**src/rtl/svm_pkg.sv**
```systemverilog
// svm_pkg: shared defaults, quantized feature type and range limits for the
// SVM feature path.
package svm_pkg;

  localparam int NBITS_DEF     = 5;
  localparam int F_WIDTH_DEF   = 214;
  localparam int RAW_WIDTH_DEF = 16;
  localparam int SHIFT_DEF     = 6;

  typedef logic signed [NBITS_DEF-1:0] feat_t;

  localparam feat_t QMIN = feat_t'(-(2 ** (NBITS_DEF - 1)));
  localparam feat_t QMAX = feat_t'((2 ** (NBITS_DEF - 1)) - 1);

endpackage

```
**src/rtl/feature_quantize.sv**
```systemverilog
// feature_quantize: arithmetic right shift of a raw signed feature word,
// followed by a saturating clamp to NBITS when SVM_FEATURE_SAT_EN is defined,
// or a plain two's-complement truncation to NBITS otherwise.
module feature_quantize #(
  parameter int RAW_WIDTH = 16,
  parameter int NBITS     = 5,
  parameter int SHIFT     = 6
) (
  input  logic signed [RAW_WIDTH-1:0] i_raw,
  output logic signed [NBITS-1:0]     o_q
);

`ifdef SVM_FEATURE_SAT_EN
  localparam logic signed [RAW_WIDTH-1:0] W_LO = RAW_WIDTH'(-(2 ** (NBITS - 1)));
  localparam logic signed [RAW_WIDTH-1:0] W_HI = RAW_WIDTH'((2 ** (NBITS - 1)) - 1);

  logic signed [RAW_WIDTH-1:0] w_shifted;

  assign w_shifted = i_raw >>> SHIFT;

  // Clamp the floored value into the representable signed NBITS range.
  always_comb begin
    o_q = W_LO[NBITS-1:0];
    if (w_shifted < W_LO) begin
      o_q = W_LO[NBITS-1:0];
    end else if (w_shifted > W_HI) begin
      o_q = W_HI[NBITS-1:0];
    end else begin
      o_q = w_shifted[NBITS-1:0];
    end
  end
`else
  // Keep only the low NBITS bits of the floored value (wraps on overflow).
  assign o_q = NBITS'(i_raw >>> SHIFT);
`endif

endmodule

```
**src/rtl/svm_feature_loader.sv**
```systemverilog
// svm_feature_loader: collects quantized feature words into F_WIDTH-lane
// vectors held in a two-bank buffer and hands them to the classifier,
// alternating valence/arousal. Clamp vs. wrap quantization is selected by
// the SVM_FEATURE_SAT_EN macro.
module svm_feature_loader
  import svm_pkg::*;
#(
  parameter int NBITS     = NBITS_DEF,
  parameter int F_WIDTH   = F_WIDTH_DEF,
  parameter int RAW_WIDTH = RAW_WIDTH_DEF,
  parameter int SHIFT     = SHIFT_DEF
) (
  input  logic                        clk,
  input  logic                        rst,
  input  logic signed [RAW_WIDTH-1:0] in_data,
  input  logic                        in_valid,
  output logic                        in_ready,
  input  logic                        in_last,
  output logic [NBITS*F_WIDTH-1:0]    out_features,
  output logic                        out_valid,
  input  logic                        out_ready,
  output logic                        out_is_arousal,
  output logic                        err_len
);

  localparam int VEC_W  = NBITS * F_WIDTH;
  localparam int FIDX_W = (F_WIDTH > 1) ? $clog2(F_WIDTH) : 1;
  localparam logic [FIDX_W-1:0] LAST_IDX = FIDX_W'(F_WIDTH - 1);

  logic [VEC_W-1:0]        r_bank [2];
  logic                    r_wp;
  logic                    r_rp;
  logic [1:0]              r_cnt;
  logic [FIDX_W-1:0]       r_fidx;
  logic                    r_arousal;
  logic                    r_err;

  logic signed [NBITS-1:0] w_q;
  logic                    w_in_fire;
  logic                    w_out_fire;
  logic                    w_last_lane;
  logic                    w_commit;

  feature_quantize #(
    .RAW_WIDTH (RAW_WIDTH),
    .NBITS     (NBITS),
    .SHIFT     (SHIFT)
  ) u_quant (
    .i_raw (in_data),
    .o_q   (w_q)
  );

  // Ready/valid are pure functions of occupancy, so out_ready never reaches in_ready.
  assign in_ready       = (r_cnt < 2'd2);
  assign out_valid      = (r_cnt != 2'd0);
  assign out_features   = r_bank[r_rp];
  assign out_is_arousal = r_arousal;
  assign err_len        = r_err;

  assign w_in_fire   = in_valid && in_ready;
  assign w_out_fire  = out_valid && out_ready;
  assign w_last_lane = (r_fidx == LAST_IDX);
  assign w_commit    = w_in_fire && (w_last_lane || in_last);

  // Bank storage: the first word of a vector clears the rest of its bank.
  always_ff @(posedge clk) begin
    if (rst) begin
      r_bank[0] <= '0;
      r_bank[1] <= '0;
    end else if (w_in_fire) begin
      if (r_fidx == '0) begin
        r_bank[r_wp] <= VEC_W'($unsigned(w_q));
      end else begin
        r_bank[r_wp][int'(r_fidx)*NBITS +: NBITS] <= w_q;
      end
    end else begin
      r_bank[0] <= r_bank[0];
      r_bank[1] <= r_bank[1];
    end
  end

  // Pointers, occupancy, fill index, phase bit and length-error pulse.
  always_ff @(posedge clk) begin
    if (rst) begin
      r_wp      <= 1'b0;
      r_rp      <= 1'b0;
      r_cnt     <= 2'd0;
      r_fidx    <= '0;
      r_arousal <= 1'b0;
      r_err     <= 1'b0;
    end else begin
      // A length fault is a commit on the last lane without in_last, or in_last early.
      r_err <= w_in_fire && (w_last_lane != in_last);

      if (w_commit) begin
        r_fidx <= '0;
        r_wp   <= ~r_wp;
      end else if (w_in_fire) begin
        r_fidx <= r_fidx + FIDX_W'(1);
      end else begin
        r_fidx <= r_fidx;
      end

      if (w_out_fire) begin
        r_rp      <= ~r_rp;
        r_arousal <= ~r_arousal;
      end else begin
        r_rp      <= r_rp;
        r_arousal <= r_arousal;
      end

      case ({w_commit, w_out_fire})
        2'b10:   r_cnt <= r_cnt + 2'd1;
        2'b01:   r_cnt <= r_cnt - 2'd1;
        default: r_cnt <= r_cnt;
      endcase
    end
  end

endmodule

```
**config.mk**
```make
export PLATFORM = asap7
export DESIGN_NAME = svm_feature_loader
export DESIGN_NICKNAME = d
export VERILOG_FILES = /design/src/rtl/svm_pkg.sv /design/src/rtl/feature_quantize.sv /design/src/rtl/svm_feature_loader.sv
export SDC_FILE = /design/constraint.sdc
export NUM_CORES = 2
export LEC_CHECK = 0
export ABC_AREA = 1
export BUFFER_PORTS_ARGS = -buffer_cell BUFx2_ASAP7_75t_R
export CAP_MARGIN = 20
export CORE_MARGIN = 1
export CORE_UTILIZATION = 28
export CORNER = BC
export DETAILED_ROUTE_END_ITERATION = 8
export PLACE_DENSITY_LB_ADDON = 0.1
export SETUP_SLACK_MARGIN = 50.0
export SLEW_MARGIN = 20
export SYNTH_ARGS = -nofsm -noshare
export SYNTH_HDL_FRONTEND = slang
export SYNTH_HIERARCHICAL = 1
export SYNTH_MINIMUM_KEEP_SIZE = 0
export SYNTH_SLANG_ARGS = --single-unit
export TNS_END_PERCENT = 5
```
**constraint.sdc**
```tcl
# times in ps, capacitances in fF
create_clock -name clk -period 555 [get_ports clk]
set_clock_uncertainty 20 [all_clocks]
set_input_delay 55.5 -clock clk [delete_from_list [all_inputs] [get_ports clk]]
set_output_delay 55.5 -clock clk [all_outputs]
set_load 5 [all_outputs]
```
Word level (Yosys, flattened, before mapping)
Memories as Yosys holds them, arrays and structs flattened. A register that Yosys moved wholly into a read port is not among the register bits. Cells that the tools add are included.

Memories kept: 1. Output and inout bits: 1074. RAM bits: 2140. Register bits after elaboration: 14. Word-level logic and storage cells: 2197. Bits of input ports: 21.

Order comparisons: 1. $add $sub $neg: 4. $mul: 1. Shift-type cells: 2. Multiplexer cells: 1091. Reductions and logical operators: 11. Bitwise logic cells: 1075. Eq/ne operators: 5.

Memories: r_bank (depth 2, width 1070, rd ports 1, clocked after memory_dff 1, write ports 2, line svm_feature_loader.sv:30) `logic [VEC_W-1:0] r_bank [2];`.

Operators by type and width (number): $mux W1070 (5); $mux W1 (1085); $or A1 B1 Y1 (1072); $reduce_or A1070 Y1 (1); $shift A5 B33 Y1070 const A (1); $shiftx A5 B33 Y1070 (1); $neg A11 Y33 (1); $mul A8 B3 Y11 const B (1); $add A8 B1 Y8 const B (1); $eq A8 B8 Y1 const B (1); $logic_not A8 Y1 (1); $logic_and A1 B1 Y1 (4); $pmux W2 S2 (1); $reduce_bool A2 Y1 (2); $not A1 Y1 (3); $add A2 B1 Y2 const B (1); $eq A2 B1 Y1 const B (1); $eq A2 B2 Y1 const B (1); $lt A2 B2 Y1 const B (1); $reduce_and A2 Y1 (1); $reduce_or A2 Y1 (1); $sub A2 B1 Y2 const B (1); $logic_or A1 B1 Y1 (1); $ne A0 B0 Y1 (1); $ne A1 B1 Y1 (1).

Depth between registers and ports, before layout
Depth in word-level cells: 8. Gate-level depth with buffers: 15. Mapped depth without buffers: 11.

Cells and area by module
Netlist, hierarchy kept.

By module, submodules not included: svm_feature_loader (area an instance 1635.570 µm², times used 1, seq. area each 628.398 µm², cells an instance 12425); feature_quantize (area an instance 0.364 µm², times used 1, seq. area each 0.000 µm², cells an instance 5).

Worst setup path after synthesis
OpenSTA, ideal clock, no wires.

Path type: input port to flip-flop. Start point: input rst. End point: memory r_bank[0][205] (netlist bit). Library setup time: 14.4 ps. Slack: 261.9 ps. Data required time: 520.6 ps. Data arrival time: 258.7 ps. Buffers on the path: 4. Stages on the path: 11. Path through: BUFx2 > INVx2 > AND3x1 > NAND2x1 > NOR2x1 > BUFx3 > BUFx3 > AND3x1 > BUFx2 > NAND3x1 > OAI21x1.

RTL lines: start: declaration (line svm_feature_loader.sv:14) `input logic rst,`; end: declaration (line svm_feature_loader.sv:30).

==> results.yml <==
sta:
  final_min_period_over_clock_period_pct: 94.59
  worst_slew_pin_slew_ps: 281.6
  tns_ps: 0
  hold_viol_final: 0
  final_max_slew_viol_count: 0
  rsz0062_at_grt: "yes"
  setup_viol_count_final: 0
  period_minus_slack_ps: 525.0
  fmax_ghz: 1.905
  relSlewSlack_pct: 12.00
global_route:
  grt_max_degree: 73
  grtUsagem2_pct: 26.03
  grt_overflow: 0
  grt_usage_pct: 11.31
  grt_busiest_layer: "M2"
  use_m4_pct: 4.191
  grt_pass1_wl_um: 80180
  grt_pass1_vias: 103200
  use_m3_pct: 22.89
layout:
  layout-drive-gt1-share_pct: 16.45
  n_antenna_cell: 0
  fillers: 26630
  nets: 13150
  final_util_pct: 30.84
  area_delta_synth_final_pct: 9.687
  stdcell_count: 14220
min_path:
  holdPathStages: 1
  hp-class: "reg2reg"
clock_network:
  cts-htree-levels: 4
  tritoncts: "done"
  path_clk_slew_ps: 15
  cts_buffer_depth: 4
  clockRootBuffer: "BUFx16f"
  cts_buffers: 138
  clkLatencyLatePin_ps: 106
  clock_sink_count: 2155
worst_setup_path:
  critPathLaunchType: "flip-flop"
  cp.depth: 10
  critical-path-top-delay-family: "simple AND/OR/NAND/NOR gates"
  cp_max_fo: 42
  worst-setup-path-type: "reg2reg"
  crit_required_ps: 631
  crit_top_cell: "NAND2x2"
  crit_path_end_kind: "flip-flop"
  path_cells: "NAND2x2 -> NOR2x2 -> NAND2x2 -> NAND2x2 -> BUFx3 -> NOR2x1 -> NAND2x1 -> NOR2x1 -> NAND2x1 -> OAI21x1"
  critPathMaxStageDelay_ps: 76
  slowest_stage: "NOR2x1"
  worst-path-buf-inv: 1
  reg2regPathDepth: 10
  crit_arrival_ps: 601
synthesis:
  yosysWarningCount: 33
  synthTopCellsByArea: "DFFHQNx1, OAI21x1, NAND3x1, NOR2x1, AO21x1"
  syn_nets: 12450
  syn_inst: 12430
  synth-seq-cells: 2155
  yosys_most_used_dff: "DFFHQNx1"
  synth_most_common_cell: "OAI21x1"
  synth.distinct_cells: 34
  seq_area_frac_synth_pct: 38.41
  synth_top_cell_by_area: "DFFHQNx1"
  synthArstFlopShare_pct: 0
  synthesis.area_um2: 1636
  synth.top_cells.by_count: "OAI21x1, DFFHQNx1, NOR2x1"
  synth.avg_cell_area_um2: 0.1316
  synth_top_area_share_pct: 38.41
floorplanning:
  io_pins: 1095
  rows: 282
  die_area_um2: 6152
  die_x_um: 78.44
  initial_core_util_pct: 28.12
  die_h_um: 78.44
  core_um2: 5818
pwr:
  p_leak_nw: 1132
  finalPower_w: 0.01682
  ir_drop_mv: 4.395
  power_density_nw_per_um2: 9374
routing:
  num_vias: 116500
  drc: 0
  ant_nets: 0
  wl_per_cell_um: 4.226
  vias_per_cell: 8.194
  drt_iter0_drc: 1724
  wl_um: 60110
  drt_pre_antenna_iters: 5
job:
  max_cap_violations: 0
placement:
  dp.cells: 13890
  portBuffers: 1083
  gp_congestion: 0.5787
  hpwlAfterDp_um: 46020
status:
  status: "completed"
per-stage QoR:
stage               hold slack (ps)  setup WS [ps]  cell area [um^2]
CTS                          0.5581          18.77              1792
detailed placement            14.50         -12.71              1707
global placement              14.08         -10.72              1706
global route                  15.03          28.78              1794
floorplan                     13.44          261.9              1636
finish                        14.46          30.03              1794
path summary, 6_finish.rpt:
check	from	to	slack, ps
setup / recovery	r_fidx[0]$_SDFFE_PP0P_	r_bank[1][130]$_SDFFCE_PN0P_	30
hold / removal	r_bank[0][961]$_SDFFCE_PN0P_	r_bank[0][961]$_SDFFCE_PN0P_	14
setup reg to reg	r_fidx[0]$_SDFFE_PP0P_	r_bank[1][130]$_SDFFCE_PN0P_	30
hold reg to reg	r_bank[0][961]$_SDFFCE_PN0P_	r_bank[0][961]$_SDFFCE_PN0P_	14
cell type report:
cell class	instances	area, um^2	area share, %
clock inverter	26	3.907	0.2178
inverter	1196	52.72	2.938
multi-input combinational	8152	882.5	49.18
clock buffer	219	74.88	4.173
sequential	2155	628.5	35.02
timing repair buffer	1486	123.0	6.857
tap	990	28.87	1.609
repair_timing:
| item | CTS | global route |
|---|---|---|
| hold buffers | 72 | 0 |
| resized for setup | 17 | 1 |
| setup endpoints to repair | 586 | 363 |
| pin swaps | 1 | 0 |
| setup buffers | 6 | 0 |
| endpoints found under the hold margin | 96 | 0 |
registers in the layout, summed over array words and instances, names as in the netlist, named ones only:
signal,cells
r_bank,2140
r_fidx,8
r_cnt,2
err_len,1
out_is_arousal,1
r_rp,1
r_wp,1
cell families after synthesis:
| family | count (synthesis) | share of synthesized area, % |
|---|---|---|
| xor+xnor | 4 | 0.03921 |
| compound gates | 3857 | 25.90 |
| flops | 2155 | 38.41 |
| simple gates | 4291 | 27.95 |
| buf+inv | 2123 | 7.702 |
worst register-to-register path, stage by stage (launching register included):
cell	delay, ps
DFFHQNx1	62
NAND2x2	37
NOR2x2	43
NAND2x2	29
NAND2x2	48
BUFx3	48
NOR2x1	141
NAND2x1	42
NOR2x1	18
NAND2x1	17
OAI21x1	10
where the power goes:
group	switching [W]	internal (W)
clock network	0.00240	0.00403
registers	0.0000315	0.00588
logic	0.00375	0.000731
routing by layer:
metal,vias up,wire length [um]
M1,42420,-
M2,67640,24530
M3,5508,28480
M4,979,5403
M5,0,1691
M6,0,0
M7,-,0
cell usage in the layout, fill, tap and decap left out, drive strengths merged, types with 38 or more instances in the layout:
master	n
OR4	100
BUF	1705
AO21	1077
NOR2	1461
INV	1217
OAI22	190
AND2	346
OAI21	2366
AND3	202
NAND3	1024
NAND2	1016
DFFHQN	2155
AOI21	177
OR3	38
No activity file was read; power rests on OpenSTA's default activity.
